## src/rtl/tri_host_driver.sv

```systemverilog
// Host-side issuer for the triangle rendering engine: plays one triangle onto
// nt/xi/yi in vertex order, then tracks busy/po for completion, pixel count and timeout.
module tri_host_driver #(
  parameter int unsigned COORD_W = 3,
  parameter int unsigned CNT_W   = 7,
  parameter int unsigned TIMEOUT = 255,
  parameter int unsigned TO_W    = 8
) (
  input  logic                 clk,
  input  logic                 rst,
  input  logic                 req_valid,
  output logic                 req_ready,
  input  logic [6*COORD_W-1:0] req_tri,
  output logic                 nt,
  output logic [COORD_W-1:0]   xi,
  output logic [COORD_W-1:0]   yi,
  input  logic                 busy,
  input  logic                 po,
  output logic                 done,
  output logic                 err,
  output logic [CNT_W-1:0]     pix_cnt
);

  typedef struct packed {
    logic [COORD_W-1:0] x1;
    logic [COORD_W-1:0] y1;
    logic [COORD_W-1:0] x2;
    logic [COORD_W-1:0] y2;
    logic [COORD_W-1:0] x3;
    logic [COORD_W-1:0] y3;
  } tri_t;

  typedef enum logic [2:0] {
    S_IDLE,
    S_V1,
    S_V2,
    S_V3,
    S_WAIT,
    S_DONE
  } state_t;

  state_t             state_q, state_d;
  tri_t               tri_q, tri_d;
  logic [TO_W-1:0]    to_q, to_d;
  logic [CNT_W-1:0]   pix_q, pix_d;
  logic               nt_d, done_d, err_d;
  logic [COORD_W-1:0] xi_d, yi_d;
  logic               accept;
  logic               counting;

  // Ready only when idle, engine quiet and out of reset.
  assign req_ready = (state_q == S_IDLE) && !busy && rst;
  assign pix_cnt   = pix_q;

  // Next-state, datapath and next-output logic.
  always_comb begin
    state_d  = state_q;
    tri_d    = tri_q;
    to_d     = to_q;
    pix_d    = pix_q;
    nt_d     = 1'b0;
    xi_d     = xi;
    yi_d     = yi;
    done_d   = 1'b0;
    err_d    = 1'b0;
    accept   = req_valid && req_ready;
    counting = (state_q == S_V2) || (state_q == S_V3) || (state_q == S_WAIT);

    case (state_q)
      S_IDLE: begin
        if (accept) begin
          tri_d   = tri_t'(req_tri);
          to_d    = '0;
          pix_d   = '0;
          state_d = S_V1;
        end
      end
      S_V1:   state_d = S_V2;
      S_V2:   state_d = S_V3;
      S_V3:   state_d = S_WAIT;
      S_WAIT: begin
        to_d = to_q + TO_W'(1);
        // First WAIT cycle (to_q == 0) ignores busy: engine may not have started yet.
        if ((to_q != '0) && !busy) begin
          state_d = S_DONE;
        end else if (to_q == TO_W'(TIMEOUT)) begin
          state_d = S_DONE;
          err_d   = 1'b1;
        end
      end
      S_DONE:  state_d = S_IDLE;
      default: state_d = S_IDLE;
    endcase

    if (counting && po && (pix_q != {CNT_W{1'b1}})) begin
      pix_d = pix_q + CNT_W'(1);
    end

    // Outputs are registered from the next state so they line up with it.
    case (state_d)
      S_V1: begin
        nt_d = 1'b1;
        xi_d = tri_d.x1;
        yi_d = tri_d.y1;
      end
      S_V2: begin
        xi_d = tri_d.x2;
        yi_d = tri_d.y2;
      end
      S_V3: begin
        xi_d = tri_d.x3;
        yi_d = tri_d.y3;
      end
      S_DONE:  done_d = 1'b1;
      default: ;
    endcase
  end

  // State and output registers.
  always_ff @(posedge clk) begin
    if (!rst) begin
      state_q <= S_IDLE;
      tri_q   <= '0;
      to_q    <= '0;
      pix_q   <= '0;
      nt      <= 1'b0;
      xi      <= '0;
      yi      <= '0;
      done    <= 1'b0;
      err     <= 1'b0;
    end else begin
      state_q <= state_d;
      tri_q   <= tri_d;
      to_q    <= to_d;
      pix_q   <= pix_d;
      nt      <= nt_d;
      xi      <= xi_d;
      yi      <= yi_d;
      done    <= done_d;
      err     <= err_d;
    end
  end

endmodule

```

## config.mk

```make
export PLATFORM = asap7
export DESIGN_NAME = tri_host_driver
export DESIGN_NICKNAME = d
export VERILOG_FILES = /design/src/rtl/tri_host_driver.sv
export SDC_FILE = /design/constraint.sdc
export NUM_CORES = 1
export LEC_CHECK = 0
export ABC_AREA = 0
export ABC_CLOCK_PERIOD_IN_PS = 210
export BUFFER_PORTS_ARGS = -buffer_cell BUFx2_ASAP7_75t_R
export CORE_MARGIN = 1
export CORE_UTILIZATION = 55
export CORNER = BC
export DETAILED_ROUTE_END_ITERATION = 10
export PLACE_DENSITY = 0.8
export SKIP_LAST_GASP = 1
export SLEW_MARGIN = 40
export SYNTH_ARGS = -nofsm -noshare
export SYNTH_HDL_FRONTEND = slang
export SYNTH_SLANG_ARGS = --single-unit
```

## constraint.sdc

```tcl
# times in ps, capacitances in fF
create_clock -name clk -period 210 [get_ports clk]
set_input_delay 0 -clock clk [delete_from_list [all_inputs] [get_ports clk]]
set_output_delay 0 -clock clk [all_outputs]
set_load 0.5 [all_outputs]
```

## asap7_excerpts/config.mk

```make
# Excerpt of asap7/config.mk
# A value set with ?= is a default, which the design's own settings replace.
export DONT_USE_CELLS          = *x1p*_ASAP7* *xp*_ASAP7*
export DONT_USE_CELLS          += SDF* ICG*
export MIN_ROUTING_LAYER       ?= M2
export MIN_CLK_ROUTING_LAYER   ?= M4
export MAX_ROUTING_LAYER       ?= M7
```

## asap7_excerpts/tech.lef

```lef
# Excerpt of asap7/lef/asap7_tech_1x_201209.lef
LAYER M1
  TYPE ROUTING ;
  DIRECTION VERTICAL ;
  PITCH 0.036 ;
  WIDTH 0.018 ;
END M1
LAYER M2
  TYPE ROUTING ;
  DIRECTION HORIZONTAL ;
  WIDTH 0.018 ;
  PITCH 0.045 0.036 ;
END M2
LAYER M3
  TYPE ROUTING ;
  DIRECTION VERTICAL ;
  PITCH 0.036 ;
  WIDTH 0.018 ;
END M3
LAYER M4
  TYPE ROUTING ;
  DIRECTION HORIZONTAL ;
  PITCH 0.048 ;
  WIDTH 0.024 ;
END M4
LAYER M5
  TYPE ROUTING ;
  DIRECTION VERTICAL ;
  PITCH 0.048 ;
  WIDTH 0.024 ;
END M5
LAYER M6
  TYPE ROUTING ;
  DIRECTION HORIZONTAL ;
  PITCH 0.064 ;
  WIDTH 0.032 ;
END M6
LAYER M7
  TYPE ROUTING ;
  DIRECTION VERTICAL ;
  PITCH 0.064 ;
  WIDTH 0.032 ;
  TYPE ROUTING ;
  DIRECTION VERTICAL ;
END M7
# Excerpt of asap7/lef/asap7sc7p5t_28_R_1x_220121a.lef
SITE asap7sc7p5t
  CLASS CORE ;
  SIZE 0.054 BY 0.270 ;
END asap7sc7p5t
```

## asap7_excerpts/setRC.tcl

```tcl
# Excerpt of asap7/setRC.tcl
# Resistance in kohm and capacitance in fF, per um of wire. Final timing uses extracted values instead.
set_layer_rc -layer M2 -resistance 4.62311E-02 -capacitance 1.84542E-01
set_layer_rc -layer M3 -resistance 3.63251E-02 -capacitance 1.53955E-01
set_layer_rc -layer M4 -resistance 2.03083E-02 -capacitance 1.89434E-01
set_layer_rc -layer M5 -resistance 1.93005E-02 -capacitance 1.71593E-01
set_layer_rc -layer M6 -resistance 1.18619E-02 -capacitance 1.76146E-01
set_layer_rc -layer M7 -resistance 1.25311E-02 -capacitance 1.47030E-01
set_wire_rc -signal -resistance 3.23151E-02 -capacitance 1.73323E-01
set_wire_rc -clock -resistance 5.13971E-02 -capacitance 1.44549E-01
```

## asap7_excerpts/cells.lib

```liberty
/* An excerpt, not the whole library; the values are those that the flow read. Cells: for some kinds
   of gate, the type with the most total area after synthesis (run 1). It also covers part of the
   worst setup path after layout (run 1). Some of that path's arcs have their delay table, with only
   the index points near the path's slews and loads. Where several tables fit an arc's edges, the
   slowest sets its delay; tables that set no delay on this path are left out. All files have the
   units and conditions of the first. Other cells, attributes and tables are omitted. */
/* asap7/lib/NLDM/asap7sc7p5t_AO_RVT_FF_nldm_211120.lib.gz */
library (asap7sc7p5t_AO_RVT_FF_nldm_211120) {
  delay_model : table_lookup;
  capacitive_load_unit (1,ff);
  leakage_power_unit : "1pW";
  time_unit : "1ps";
  voltage_unit : "1V";
  input_threshold_pct_fall : 50;
  input_threshold_pct_rise : 50;
  nom_temperature : 0;
  nom_voltage : 0.77;
  output_threshold_pct_fall : 50;
  output_threshold_pct_rise : 50;
  slew_lower_threshold_pct_fall : 10;
  slew_lower_threshold_pct_rise : 10;
  slew_upper_threshold_pct_fall : 90;
  slew_upper_threshold_pct_rise : 90;
  operating_conditions (PVT_0P77V_0C) {
    process : 1;
    temperature : 0;
    voltage : 0.77;
  }
  lu_table_template (delay_template_7x7_x1) {
    variable_1 : input_net_transition;
    variable_2 : total_output_net_capacitance;
  }
  cell (AO221x1_ASAP7_75t_R) {
    area : 0.1458;
    pin (Y) {
      direction : output;
      function : "(A1 * A2) + (B1 * B2) + (C)";
      timing () {
        related_pin : "C";
        timing_sense : positive_unate;
        timing_type : combinational;
        when : "(A1 * !A2 * B1 * !B2)";
        cell_fall (delay_template_7x7_x1) {
          index_1 ("5, 10");
          index_2 ("0.72, 1.44");
          values ( \
            "20.9785, 23.5442", \
            "22.1031, 24.6781" \
          );
        }
      }
    }
    pin (A1) {
      direction : input;
      capacitance : 0.524398;
      rise_capacitance : 0.51688;
      fall_capacitance : 0.524398;
    }
    pin (A2) {
      direction : input;
      capacitance : 0.490212;
      rise_capacitance : 0.487368;
      fall_capacitance : 0.490212;
    }
    pin (B1) {
      direction : input;
      capacitance : 0.570435;
      rise_capacitance : 0.570421;
      fall_capacitance : 0.570435;
    }
    pin (B2) {
      direction : input;
      capacitance : 0.537586;
      rise_capacitance : 0.537586;
      fall_capacitance : 0.532511;
    }
    pin (C) {
      direction : input;
      capacitance : 0.534412;
      rise_capacitance : 0.526688;
      fall_capacitance : 0.534412;
    }
  }
}
/* asap7/lib/NLDM/asap7sc7p5t_INVBUF_RVT_FF_nldm_220122.lib.gz */
library (asap7sc7p5t_INVBUF_RVT_FF_nldm_211120) {
  lu_table_template (delay_template_7x7_x1) {
    variable_1 : input_net_transition;
    variable_2 : total_output_net_capacitance;
  }
  cell (BUFx6f_ASAP7_75t_R) {
    area : 0.1458;
    pin (Y) {
      direction : output;
      function : "A";
      timing () {
        related_pin : "A";
        timing_sense : positive_unate;
        timing_type : combinational;
        cell_fall (delay_template_7x7_x1) {
          index_1 ("20, 40, 80");
          index_2 ("11.52, 23.04, 46.08");
          values ( \
            "20.795, 25.6444, 34.9128", \
            "25.426, 30.38, 39.6808", \
            "31.9833, 37.1106, 46.4456" \
          );
        }
      }
    }
    pin (A) {
      direction : input;
      capacitance : 1.33316;
      rise_capacitance : 1.33316;
      fall_capacitance : 1.32962;
    }
  }
}
/* asap7/lib/NLDM/asap7sc7p5t_OA_RVT_FF_nldm_211120.lib.gz */
library (asap7sc7p5t_OA_RVT_FF_nldm_211120) {
  lu_table_template (delay_template_7x7_x1) {
    variable_1 : input_net_transition;
    variable_2 : total_output_net_capacitance;
  }
  cell (OA211x2_ASAP7_75t_R) {
    area : 0.11664;
    leakage_power () {
      value : 109.87;
    }
    pin (Y) {
      direction : output;
      function : "(A1 * B * C) + (A2 * B * C)";
      timing () {
        related_pin : "A2";
        timing_sense : positive_unate;
        timing_type : combinational;
        cell_fall (delay_template_7x7_x1) {
          index_1 ("5, 10");
          index_2 ("1.44, 2.88, 5.76");
          values ( \
            "22.2619, 25.0591, 29.6048", \
            "23.5575, 26.3436, 30.8953" \
          );
        }
      }
    }
    pin (A1) {
      direction : input;
      capacitance : 0.541166;
      rise_capacitance : 0.536639;
      fall_capacitance : 0.541166;
    }
    pin (A2) {
      direction : input;
      capacitance : 0.570419;
      rise_capacitance : 0.570067;
      fall_capacitance : 0.570419;
    }
    pin (B) {
      direction : input;
      capacitance : 0.437017;
      rise_capacitance : 0.437017;
      fall_capacitance : 0.430291;
    }
    pin (C) {
      direction : input;
      capacitance : 0.447261;
      rise_capacitance : 0.447261;
      fall_capacitance : 0.439142;
    }
  }
}
/* asap7/lib/NLDM/asap7sc7p5t_SIMPLE_RVT_FF_nldm_211120.lib.gz */
library (asap7sc7p5t_SIMPLE_RVT_FF_nldm_250407) {
  lu_table_template (delay_template_7x7) {
    variable_1 : input_net_transition;
    variable_2 : total_output_net_capacitance;
  }
  cell (AND2x4_ASAP7_75t_R) {
    area : 0.1458;
    pin (Y) {
      direction : output;
      function : "(A * B)";
      timing () {
        related_pin : "A";
        timing_sense : positive_unate;
        timing_type : combinational;
        cell_fall (delay_template_7x7) {
          index_1 ("20, 40, 80");
          index_2 ("2.88, 5.76");
          values ( \
            "19.2737, 21.5035", \
            "24.3851, 26.717", \
            "31.6507, 34.1595" \
          );
        }
      }
    }
    pin (A) {
      direction : input;
      capacitance : 1.12829;
      rise_capacitance : 1.12829;
      fall_capacitance : 1.10568;
    }
    pin (B) {
      direction : input;
      capacitance : 1.0873;
      rise_capacitance : 1.08537;
      fall_capacitance : 1.0873;
    }
  }
  cell (NAND2x1_ASAP7_75t_R) {
    area : 0.08748;
    cell_leakage_power : 73.0228;
    leakage_power () {
      value : 73.0228;
    }
    pin (Y) {
      direction : output;
      function : "(!A) + (!B)";
    }
    pin (A) {
      direction : input;
      capacitance : 1.07898;
      rise_capacitance : 1.07898;
      fall_capacitance : 1.04531;
    }
    pin (B) {
      direction : input;
      capacitance : 1.08055;
      rise_capacitance : 1.07894;
      fall_capacitance : 1.08055;
    }
  }
  cell (OR5x1_ASAP7_75t_R) {
    area : 0.11664;
    pin (Y) {
      direction : output;
      function : "(A) + (B) + (C) + (D) + (E)";
      timing () {
        related_pin : "E";
        timing_sense : positive_unate;
        timing_type : combinational;
        cell_fall (delay_template_7x7) {
          index_1 ("5, 10, 20");
          index_2 ("0.72, 1.44, 2.88, 5.76");
          values ( \
            "31.5083, 34.6834, 39.835, 48.3359", \
            "32.3439, 35.5111, 40.6736, 49.1681", \
            "33.7983, 36.968, 42.1233, 50.6051" \
          );
        }
      }
    }
    pin (A) {
      direction : input;
      capacitance : 0.56734;
      rise_capacitance : 0.56734;
      fall_capacitance : 0.565436;
    }
    pin (B) {
      direction : input;
      capacitance : 0.522478;
      rise_capacitance : 0.511084;
      fall_capacitance : 0.522478;
    }
    pin (C) {
      direction : input;
      capacitance : 0.520474;
      rise_capacitance : 0.508527;
      fall_capacitance : 0.520474;
    }
    pin (D) {
      direction : input;
      capacitance : 0.52088;
      rise_capacitance : 0.508005;
      fall_capacitance : 0.52088;
    }
    pin (E) {
      direction : input;
      capacitance : 0.561649;
      rise_capacitance : 0.547954;
      fall_capacitance : 0.561649;
    }
  }
}
/* asap7/lib/NLDM/asap7sc7p5t_SEQ_RVT_FF_nldm_220123.lib */
library (asap7sc7p5t_SEQ_RVT_FF_nldm_220123) {
  lu_table_template (delay_template_7x7) {
    variable_1 : input_net_transition;
    variable_2 : total_output_net_capacitance;
  }
  cell (DFFHQNx1_ASAP7_75t_R) {
    area : 0.2916;
    leakage_power () {
      value : 150.698;
    }
    pin (QN) {
      direction : output;
      function : "IQN";
      timing () {
        related_pin : "CLK";
        timing_sense : non_unate;
        timing_type : rising_edge;
        cell_rise (delay_template_7x7) {
          index_1 ("10, 20, 40");
          index_2 ("1.44, 2.88");
          values ( \
            "38.6193, 44.0722", \
            "41.225, 46.6707", \
            "44.9369, 50.3807" \
          );
        }
      }
    }
    pin (CLK) {
      direction : input;
      capacitance : 0.52201;
      rise_capacitance : 0.517449;
      fall_capacitance : 0.52201;
    }
    pin (D) {
      direction : input;
      capacitance : 0.62135;
      rise_capacitance : 0.62135;
      fall_capacitance : 0.619256;
    }
    ff (IQN,IQNN) {
      clocked_on : "CLK";
      next_state : "!D";
    }
  }
}
```

Word level (Yosys, flattened, before mapping)

Cells that the tools add are included.

Bits in registers: 45
Bits of input ports: 23
Logic and storage cells: 63

Add/sub/neg operators: 2
Equal/unequal tests: 11
Mux-type cells: 16
Bitwise operators: 2
Reduce and logical (&&, ||, !) cells: 18

Operator list:

| kind                                                 | count |
|---|---|
| 2-to-1 mux 18 bit                                    | 2 |
| 2-to-1 mux 7 bit                                     | 3 |
| case mux 3 bit (3 select lines)                      | 2 |
| case mux 8 bit (2 select lines)                      | 1 |
| case mux 3 bit (5 select lines)                      | 1 |
| equality test 3 x 2 -> 1 bit (second input constant) | 4 |
| 2-to-1 mux 3 bit                                     | 3 |
| adder 8 x 1 -> 8 bit (second input constant)         | 1 |
| equality test 8 bit (second input constant)          | 1 |
| 2-to-1 mux 8 bit                                     | 1 |
| nonzero test 8 bit                                   | 1 |
| adder 7 x 1 -> 7 bit (second input constant)         | 1 |
| inequality test 7 bit (second input constant)        | 1 |
| equality test 3 x 1 -> 1 bit (second input constant) | 2 |
| equality test 3 bit (second input constant)          | 2 |
| logical AND 1 bit                                    | 6 |
| nonzero test 2 bit                                   | 3 |
| AND reduction 2 bit                                  | 2 |
| logical NOT 3 bit                                    | 1 |
| 2-to-1 mux 1 bit                                     | 3 |
| nonzero test 3 bit                                   | 1 |
| OR reduction 3 bit                                   | 1 |
| logical OR 1 bit                                     | 2 |
| inequality test 2 bit (second input constant)        | 1 |
| other kinds (2)                                      | 3 |

Logic depth before layout (Yosys ltp)

Gate-level depths: netlist (run 1).

Depth in word-level cells: 8
Depth in mapped cells: 7
Gate-level depth less buffers: 6

Worst setup path after synthesis (run 1)

Ideal clock, no wire load.

Kind: register -> register
From: reg state_q[0]
To: reg tri_q[1] (netlist bit)
Library setup time: 15.2 ps
Data arrival time: 178.0 ps
Required time: 194.8 ps
Setup slack: 16.8 ps
Stages on the path, launching flop included: 7
Path buffers: 2
Cells stage by stage: DFFHQNx1 > NAND2x1 > OR5x1 > BUFx6f > BUFx2 > NAND2x1 > OA211x2

Longest elaborated chain between the ends: 6

Ends and longest elaborated chain:

| item                           | line   | RTL |
|---|---|---|
| from (decl)                    | 42     | `state_t state_q, state_d;` |
| from (signal assigned)         | 132    | `state_q <= state_d;` |
| logical NOT 3 bit *            | 52, 69 |  |
| logical AND 1 bit (2 in a row) | 52     | `assign req_ready = (state_q == S_IDLE) && !busy && rst;` |
| logical AND 1 bit              | 66     | `accept = req_valid && req_ready;` |
| 2-to-1 mux 18 bit              | 71     | `if (accept) begin` |
| 2-to-1 mux 18 bit *            | 69     | `case (state_q)` |
| to (signal assigned)           | 133    | `tri_q <= tri_d;` |
| to (decl)                      | 43     | `tri_t tri_q, tri_d;` |

Every way passes the cells marked *; elsewhere a longest branch is shown, timed or not.
A chain may end at the register's enable or synchronous reset.

Final worst setup path (run 1)

From: reg state_q[1]
To: reg xi[1]

Longest elaborated chain between the ends: 8

Ends and longest elaborated chain:

| item                                                                         | line   | RTL |
|---|---|---|
| logical NOT 3 bit                                                            | 52, 69 |  |
| logical AND 1 bit (2 in a row)                                               | 52     |  |
| logical AND 1 bit                                                            | 66     |  |
| 2-to-1 mux 3 bit                                                             | 71     |  |
| case mux 3 bit (5 select lines)                                              | 69     |  |
| equality test 3 x 2 -> 1 bit or equality test 3 x 1 -> 1 bit (tied branches) | 100    | `case (state_d)` |
| case mux 3 bit (3 select lines) or nonzero test 3 bit (tied branches)        | --     |  |
| to (signal assigned)                                                         | 137    | `xi <= xi_d;` |
| to (decl)                                                                    | 15     | `output logic [COORD_W-1:0] xi,` |

Several ways; a longest one is shown, not always the timed one.

Use of the excerpt's cells after synthesis (run 1)

Cells by type:

| cell             | count | area of all instances (um2) |
|---|---|---|
| DFFHQNx1         | 40    | 11.664 |
| OA211x2          | 22    | 2.566 |
| NAND2x1          | 19    | 1.662 |
| AO221x1          | 6     | 0.875 |
| BUFx6f           | 2     | 0.292 |
| OR5x1            | 2     | 0.233 |
| AND2x4           | 1     | 0.146 |
| other types (21) | 147   | 11.883 |
| all cells        | 239   | 29.320 |

Cell delays on the worst setup path of the routed design (run 1)

Loads are pin plus wire capacitance. Wire resistance can move a delay away from a plain table lookup.

Kind: register -> register
Launch clock arrival: 39.2 ps

Arcs:

| cell     | arc       | edge in and out | wire delay to the input (ps) | slew at the input (ps) | output load (fF) | cell delay (ps) |
|---|---|---|---|---|---|---|
| DFFHQNx1 | CLK -> QN | rise -> rise    | 0.0                          | 28.3                   | 1.84             | 44.2 |
| NAND2x1  | B -> Y    | rise -> fall    | 0.1                          | 19.9                   | 2.44             | 12.5 |
| OR5x1    | E -> Y    | fall -> fall    | 0.1                          | 16.8                   | 2.72             | 41.0 |
| BUFx6f   | A -> Y    | fall -> fall    | 0.1                          | 22.2                   | 28.91            | 25.5 |
| AND2x4   | A -> Y    | fall -> fall    | 4.2                          | 33.9                   | 1.95             | 22.0 |
| AO221x1  | C -> Y    | fall -> fall    | 0.2                          | 6.8                    | 0.72             | 21.4 |
| OA211x2  | A2 -> Y   | fall -> fall    | 0.1                          | 8.9                    | 0.69             | 21.8 |

Data arrival time: 232.6 ps
Required time: 249.6 ps
Setup slack: 17.0 ps

==> qor.yml, run 1 <==
die_y_um: 9.30
synthXorXnorAreaFrac_pct: 0.547
die-area_sq_um: 86.5
p_switching_uw: 167
setup_viol: 0
tritoncts: "done"
internal_power_uw: 553
dp_hpwl_um: 389
slew_headroom_pct: 79.6
hold_viol: 0
fin_crit_ps: 193
grt_pass1_wl_um: 953
syn-num-nets: 262
area_growth_pct: 28.1
p_comb_share_pct: 18.2
synth_compound_area_share_pct: 23.1
h-tree-depth: 2
postCtsSetupBuffers: 0
synth-adder-area-share_pct: 0
clk_pin_slew_ps: 29
synth_area_leaders: "DFFHQNx1 (40%), OA211x2 (8.8%), NAND2x1 (5.7%)"
port_buffers: 39
wire_per_inst_um: 1.50
m2Wirelength_um: 206
fin_crit_sh_pct: 91.9
fp-row-count: 26
fp.coreArea_sq_um: 50.8
dp.cells: 327
path_class: "register to register"
wl_m4_um: 43
rsz0062_at_grt: "no"
routed_wl_um: 560
diodes: 0
synth_area_sq_um: 29.3
vias_per_cell: 6.40
overflow: 0
fmaxAchievable_ghz: 5.18
crit_fanout: 32
synth-simple-area-share_pct: 26.7
n_fill_cell: 267
cts_buffers: 5
tightest_slew_ps: 65.3
critical_path_arrival_ps: 233
leakage_uw: 0.0248
postSynthCellCount: 239
avgSynthCellArea_sq_um: 0.123
outcome: "finished clean"
drv_slew: 0
drive_gt1_share_pct: 45.8
clkPwrFrac_pct: 38.0
hp-class: "input pin to register"
power_density_mw_per_mm2: 19200
yosysSeqAreaShare_pct: 39.8
stdcell_count: 373
nets: 343
finish.utilization_pct: 73.9
whs_ps: 1.31
grt_usage_pct: 8.30
grt_pass1_vias: 2269
ir_drop_mv: 6.00
yosys_warnings: 1
die_w_um: 9.30
switching_share_pct: 23.2
dr_total_vias: 2389
dr_wl_m3_um: 277
worst_slack_ps: 17.0
gp_congestion: 0.522
yosys_most_used_dff: "DFFHQNx1"
p_seq_share_pct: 43.7
insertion_delay_ps: 40
cp-end-kind: "register"
synthArstFlopShare_pct: 0
yosysMostFrequentCell: "DFFHQNx1"
synth.top_cells.by_count: "DFFHQNx1 (40), INVx1 (35), OA211x2 (22)"
io_pins: 40
fin_worst_skew_ps: 3.64
ys_ff_latch: 40
ant_nets: 0
synth_top_area_cell: "DFFHQNx1"
cts_root_buf: "BUFx2"
initial_utilization_pct: 57.7
place_ws_ps: 14.8
required_ps: 250
cap_violations: 0
grt_start_max_net_pins: 43
first_pass_iters: 3
drt_iter0_drc: 58
drcViolationCount: 0
crit_path_start_kind: "register"
clkSinkCount: 40
yosys.area.top_type_share_pct: 39.8
cts_buffer_depth: 2
tns_ps: 0
synth_comb_area_leader: "simple AND/OR/NAND/NOR gates"
synth.distinct_cells: 28
==> routing by layer <==
| metal | track usage (%) | part of all wire [%] | up-vias |
|---|---|---|---|
| M1 | - | - | 979 |
| M2 | 18.1 | 37 | 1241 |
| M3 | 16.5 | 49 | 135 |
| M4 | 2.20 | 7.7 | 34 |
| M5 | 3.62 | 5.5 | 0 |
| M6 | 0 | 0 | 0 |
| M7 | 0 | 0 | - |
==> final timing paths <==
path	startpoint	endpoint	slack (ps)	cells after the start
max	state_q[1]	xi[1]	17	6
min	req_tri[13]	yi[1]	1	4
max reg2reg	state_q[1]	xi[1]	17	6
min reg2reg	pix_cnt[6]	pix_cnt[6]	52	1
==> layout make-up <==
type	instances	area (sq um)	area share, %
multi-input cells	148	14.8	39.3
repair buffers	87	6.55	17.4
inverters	38	1.71	4.54
flip-flops and latches	40	11.7	31.1
clock buffers	8	1.36	3.61
well taps	52	1.52	4.04
==> sequential cells by signal (all words and copies together) (netlist names) <==
signal	flops
nt	1
err	1
tri_q	13
to_q	8
done	1
pix_cnt	7
xi	3
yi	3
state_q	3
==> power groups by stage <==
| stage | clock [uW] | sequential, uW | combinational (uW) |
|---|---|---|---|
| CTS | 275 | 315 | 130 |
| detailed placement | 0 | 326 | 115 |
| floorplan | 0 | 328 | 87.8 |
| finish | 274 | 315 | 131 |
| global placement | 0 | 326 | 114 |
| global route | 282 | 316 | 138 |
==> logic make-up (layout without fill, tap and decap cells) <==
family                 count (synthesis)  in the layout
XOR/XNOR                               1              1
AND/OR/NAND/NOR                       86             86
AO/OA/AOI/OAI                         61             61
buffers and inverters                 51            133
flip-flops                            40             40
==> critical path: stages (launching register included) <==
cell and delay (ps):
DFFHQNx1 44, NAND2x1 13, OR5x1 41, BUFx6f 25
AND2x4 22, AO221x1 21, OA211x2 22
==> per-stage QoR <==
step	cell area, sq um	total power, uW
2_1_floorplan	29.3	415
3_3_place_gp	33.4	440
3_5_place_dp	33.4	441
4_1_cts	37.3	719
5_1_grt	37.6	735
6_report	37.6	720
==> cell usage in the layout (no fill, tap or decap), types with 11 or more instances in the layout <==
cell | synthesis | final
OA211x2 | 22 | 22
DFFHQNx1 | 40 | 40
AO21x1 | 17 | 17
BUFx2 | 7 | 82
AND3x1 | 12 | 12
OR3x1 | 14 | 14
NOR2x1 | 11 | 11
INVx1 | 35 | 35
NAND2x1 | 19 | 19
AND2x2 | 13 | 13
==> timing repair <==
action                                  4_1_cts  5_1_grt
hold endpoints to repair                     24        3
endpoints found under the setup margin        0        0
hold buffers                                 35        3
resized for setup                             0        0
No activity file was read; power rests on OpenSTA's default activity.
==> inputs of run 2 (changes only) <==
--- a/config.mk
+++ b/config.mk
@@ -9,10 +9,10 @@
 export ABC_CLOCK_PERIOD_IN_PS = 210
 export BUFFER_PORTS_ARGS = -buffer_cell BUFx2_ASAP7_75t_R
 export CORE_MARGIN = 1
-export CORE_UTILIZATION = 55
+export CORE_UTILIZATION = 50
 export CORNER = BC
 export DETAILED_ROUTE_END_ITERATION = 10
-export PLACE_DENSITY = 0.8
+export PLACE_DENSITY = 0.74
 export SKIP_LAST_GASP = 1
 export SLEW_MARGIN = 40
 export SYNTH_ARGS = -nofsm -noshare
==> qor.yml, run 2 (same netlist as run 1, synthesis figures left out) <==
die_w_um: 9.66
internal_power_uw: 437
diodes: 0
grt_pass1_wl_um: 945
fin_worst_skew_ps: 3.03
port_buffers: 39
reg2reg_setup_slack_ps: 16
vias_per_cell: 6.30
final_cell_mix: "BUFx2 (82), DFFHQNx1 (40), INVx1 (35)"
dr_wl_m3_um: 260
power_density_mw_per_mm2: 16100
fmaxAchievable_ghz: 5.15
slew_headroom_pct: 78.4
setup_viol: 0
nets: 341
hold_viol: 0
tns_ps: 0
drcViolationCount: 0
critical_path_arrival_ps: 233
hp-class: "input pin to register"
outcome: "finished clean"
p_switching_uw: 154
path_class: "register to register"
cts_buffer_depth: 2
die-area_sq_um: 93.3
min_path_cells: 4
tritoncts: "done"
post_dp_cell_area_sq_um: 33.5
grt_pass1_vias: 2338
m2Wirelength_um: 211
fin_crit_sh_pct: 92.5
dp.cells: 331
wire_per_inst_um: 1.47
required_ps: 249
wl_m4_um: 43
whs_ps: 1.22
cts_buffers: 5
dr_total_vias: 2362
fp.coreArea_sq_um: 57.6
fin_crit_ps: 194
r2r_start: "state_q[1]"
postCtsSetupBuffers: 0
hold_buffers: 36
r2r_cells: 6
cts_root_buf: "BUFx2"
drt_iter0_drc: 47
cp-end-kind: "register"
r2r_end: "yi[0]"
switching_share_pct: 26.1
initial_utilization_pct: 50.9
grt_usage_pct: 7.98
overflow: 0
layout_commonest_cell: "BUFx2"
grt_start_max_net_pins: 43
drive_gt1_share_pct: 45.5
fin_area_sq_um: 36.8
first_pass_iters: 4
gp_congestion: 0.526
ant_nets: 0
top_layer_used: "M5"
clkPwrFrac_pct: 24.8
routed_wl_um: 552
fp-row-count: 28
crit_path_start_kind: "register"
rsz0062_at_grt: "no"
leakage_uw: 0.0239
clk_pin_slew_ps: 25
dp_hpwl_um: 382
h-tree-depth: 2
tightest_slew_ps: 69.1
largest_reg_flops: 13
insertion_delay_ps: 39
clkSinkCount: 40
min-delay-start: "req_tri[13]"
area_growth_pct: 25.5
stdcell_count: 375
cts_resized: 0
crit_fanout: 32
io_pins: 40
ir_drop_mv: 3.20
drv_slew: 0
finish.utilization_pct: 63.9
p_comb_share_pct: 22.1
p_seq_share_pct: 53.2
die_y_um: 9.66
regMostFlops: "tri_q"
cap_violations: 0
whs_endpoint: "yi[1]"
==> run 2: cell types whose count changed in the layout (fill, tap and decap cells not counted), sizes merged <==
cell | before | now
BUF | 95 | 93
==> run 2: worst max-delay path, cell delays in order (launching register included) <==
cell      delay, ps
DFFHQNx1         45
NAND2x1          13
OR5x1            41
BUFx6f           27
AND2x4           22
AO221x1          22
OA211x2          22
==> run 2: stage by stage <==
step / worst slack [ps] / power, uW
after floorplan: 16.8 / 415
after global placement: 14.9 / 441
after detailed placement: 11.9 / 442
after CTS: 15.8 / 594
after global routing: 9.46 / 607
final: 15.8 / 592
==> run 2: power by group through the flow <==
stage	clock, uW	combinational, uW	sequential (uW)
after floorplan	0	87.8	328
after global placement	0	115	326
after detailed placement	0	115	326
after CTS	149	130	315
after global routing	155	137	316
final	147	131	315
==> run 2: final cells by class <==
type / instances / area, sq um
fillers: 343 / 20.8
multi-input cells: 148 / 14.8
flip-flops and latches: 40 / 11.7
repair buffers: 85 / 6.40
inverters: 38 / 1.71
well taps: 56 / 1.63
clock buffers: 8 / 0.627
==> run 2: metal layers <==
metal	GRT usage [%]	up-vias
M6	0	0
M1	-	975
M3	15.3	114
M4	2.81	37
M5	3.78	0
M7	0	-
M2	17.2	1236
==> run 2: worst max path at each step <==
stage	startpoint	endpoint	depth (start not counted)
floorplan	state_q[0]	tri_q[1]	6
global placement	state_q[1]	yi[0]	6
detailed placement	state_q[1]	yi[0]	6
CTS	state_q[1]	yi[0]	6
global route	state_q[1]	yi[0]	6
finish	state_q[1]	yi[0]	6
==> inputs of run 3 (changes only) <==
==> constraint.sdc (replaced) <==
# times in ps, capacitances in fF
create_clock -name clk -period 210 [get_ports clk]
set_input_delay 10.5 -clock clk [delete_from_list [all_inputs] [get_ports clk]]
set_output_delay 10.5 -clock clk [all_outputs]
set_load 0.5 [all_outputs]
==> qor.yml, run 3 (same netlist as run 1, synthesis figures left out) <==
cap_violations: 0
hold_viol: 0
clkSinkCount: 40
layout_commonest_cell: "BUFx2"
setup_viol: 0
initial_utilization_pct: 50.9
routed_wl_um: 530
vias_per_cell: 6.26
cts_buffer_depth: 2
path_class: "register to register"
hp-class: "input pin to register"
dr_total_vias: 2255
whs_endpoint: "tri_q[9]"
min_path_cells: 3
place_ws_ps: 11.9
regMostFlops: "tri_q"
die-area_sq_um: 93.3
grt_pass1_vias: 2222
rsz0062_at_grt: "no"
crit_fanout: 32
ant_nets: 0
multi_input_area_sq_um: 14.8
drcViolationCount: 0
outcome: "finished clean"
ir_drop_mv: 3.17
tightest_slew_ps: 78.7
r2r_start: "state_q[1]"
diodes: 0
r2r_cells: 6
port_buffers: 39
cts_buffers: 5
io_pins: 40
fin_crit_sh_pct: 92.8
fmaxAchievable_ghz: 5.13
grt_start_max_net_pins: 43
dp_hpwl_um: 382
fp-row-count: 28
tns_ps: 0
largest_reg_flops: 13
drv_slew: 0
worst_slack_ps: 15.2
die_y_um: 9.66
cts_root_buf: "BUFx2"
insertion_delay_ps: 39
grt_usage_pct: 7.58
leakage_uw: 0.0233
tritoncts: "done"
overflow: 0
final_cell_mix: "BUFx2 (67), DFFHQNx1 (40), INVx1 (35)"
crit_path_start_kind: "register"
cp-end-kind: "register"
h-tree-depth: 2
r2r_end: "yi[0]"
first_pass_iters: 4
fin_crit_ps: 195
fin_worst_skew_ps: 3.01
area_growth_pct: 21.8
reg2reg_setup_slack_ps: 15
grt_pass1_wl_um: 900
wire_per_inst_um: 1.47
clk_pin_slew_ps: 26
required_ps: 249
regArea_sq_um: 11.7
gp_congestion: 0.526
fp.coreArea_sq_um: 57.6
power_density_mw_per_mm2: 16400
nets: 326
die_w_um: 9.66
drt_iter0_drc: 53
drive_gt1_share_pct: 42.8
critical_path_arrival_ps: 234
slew_headroom_pct: 75.4
cts_resized: 0
n_fill_cell: 346
min-delay-start: "req_tri[9]"
run 3: layer usage:
layer	GRT usage, %	up-vias	routed length (um)
M7	0	-	0
M6	0	0	0
M5	3.12	0	30
M4	2.77	32	44
M3	14.5	118	251
M2	16.7	1160	204
M1	-	945	-
run 3: cell type report:
class                      count  area share (%)
sequential                    40            32.7
multi-input combinational    148            41.4
tap                           56            4.57
inverter                      38            4.78
clock buffer                   8            1.76
timing repair buffer          70            14.9
run 3: where the power goes:
group          leakage [uW]  internal (uW)  total (uW)  switching [uW]
logic                0.0163           69.2         124            54.5
clock network      0.000391           55.7         147            91.0
registers           0.00656            308         315            6.64
run 3: worst max-delay path by stage:
| stage | startpoint | end | slack, ps |
|---|---|---|---|
| floorplan | state_q[0] | tri_q[1] | 17 |
| CTS | state_q[1] | yi[0] | 16 |
| global placement | state_q[1] | yi[0] | 15 |
| detailed placement | state_q[1] | yi[0] | 12 |
| global route | state_q[1] | yi[0] | 10 |
| finish | state_q[1] | yi[0] | 15 |
run 3: timing repair:
item / in CTS / in global routing
hold endpoints to repair: 18 / 6
setup buffers: 0 / 0
hold buffers: 15 / 6
endpoints found under the setup margin: 0 / 0
run 3: metrics by stage:
step           util (%)  power, uW  hold slack [ps]  area [sq um]  std cells
3_5_place_dp       58.3        442             33.0          33.5        331
4_1_cts            61.3        586            0.248          35.3        354
6_report           62.0        585             1.71          35.7        360
3_3_place_gp       58.3        441             32.9          33.5        331
5_1_grt            62.0        601            0.277          35.7        360
2_1_floorplan         -        415             15.0          29.3        239
run 3: worst max-delay path: stages, from the launching register on:
cell	delay (ps)
DFFHQNx1	45
NAND2x1	13
OR5x1	41
BUFx6f	27
AND2x4	22
AO221x1	22
OA211x2	22
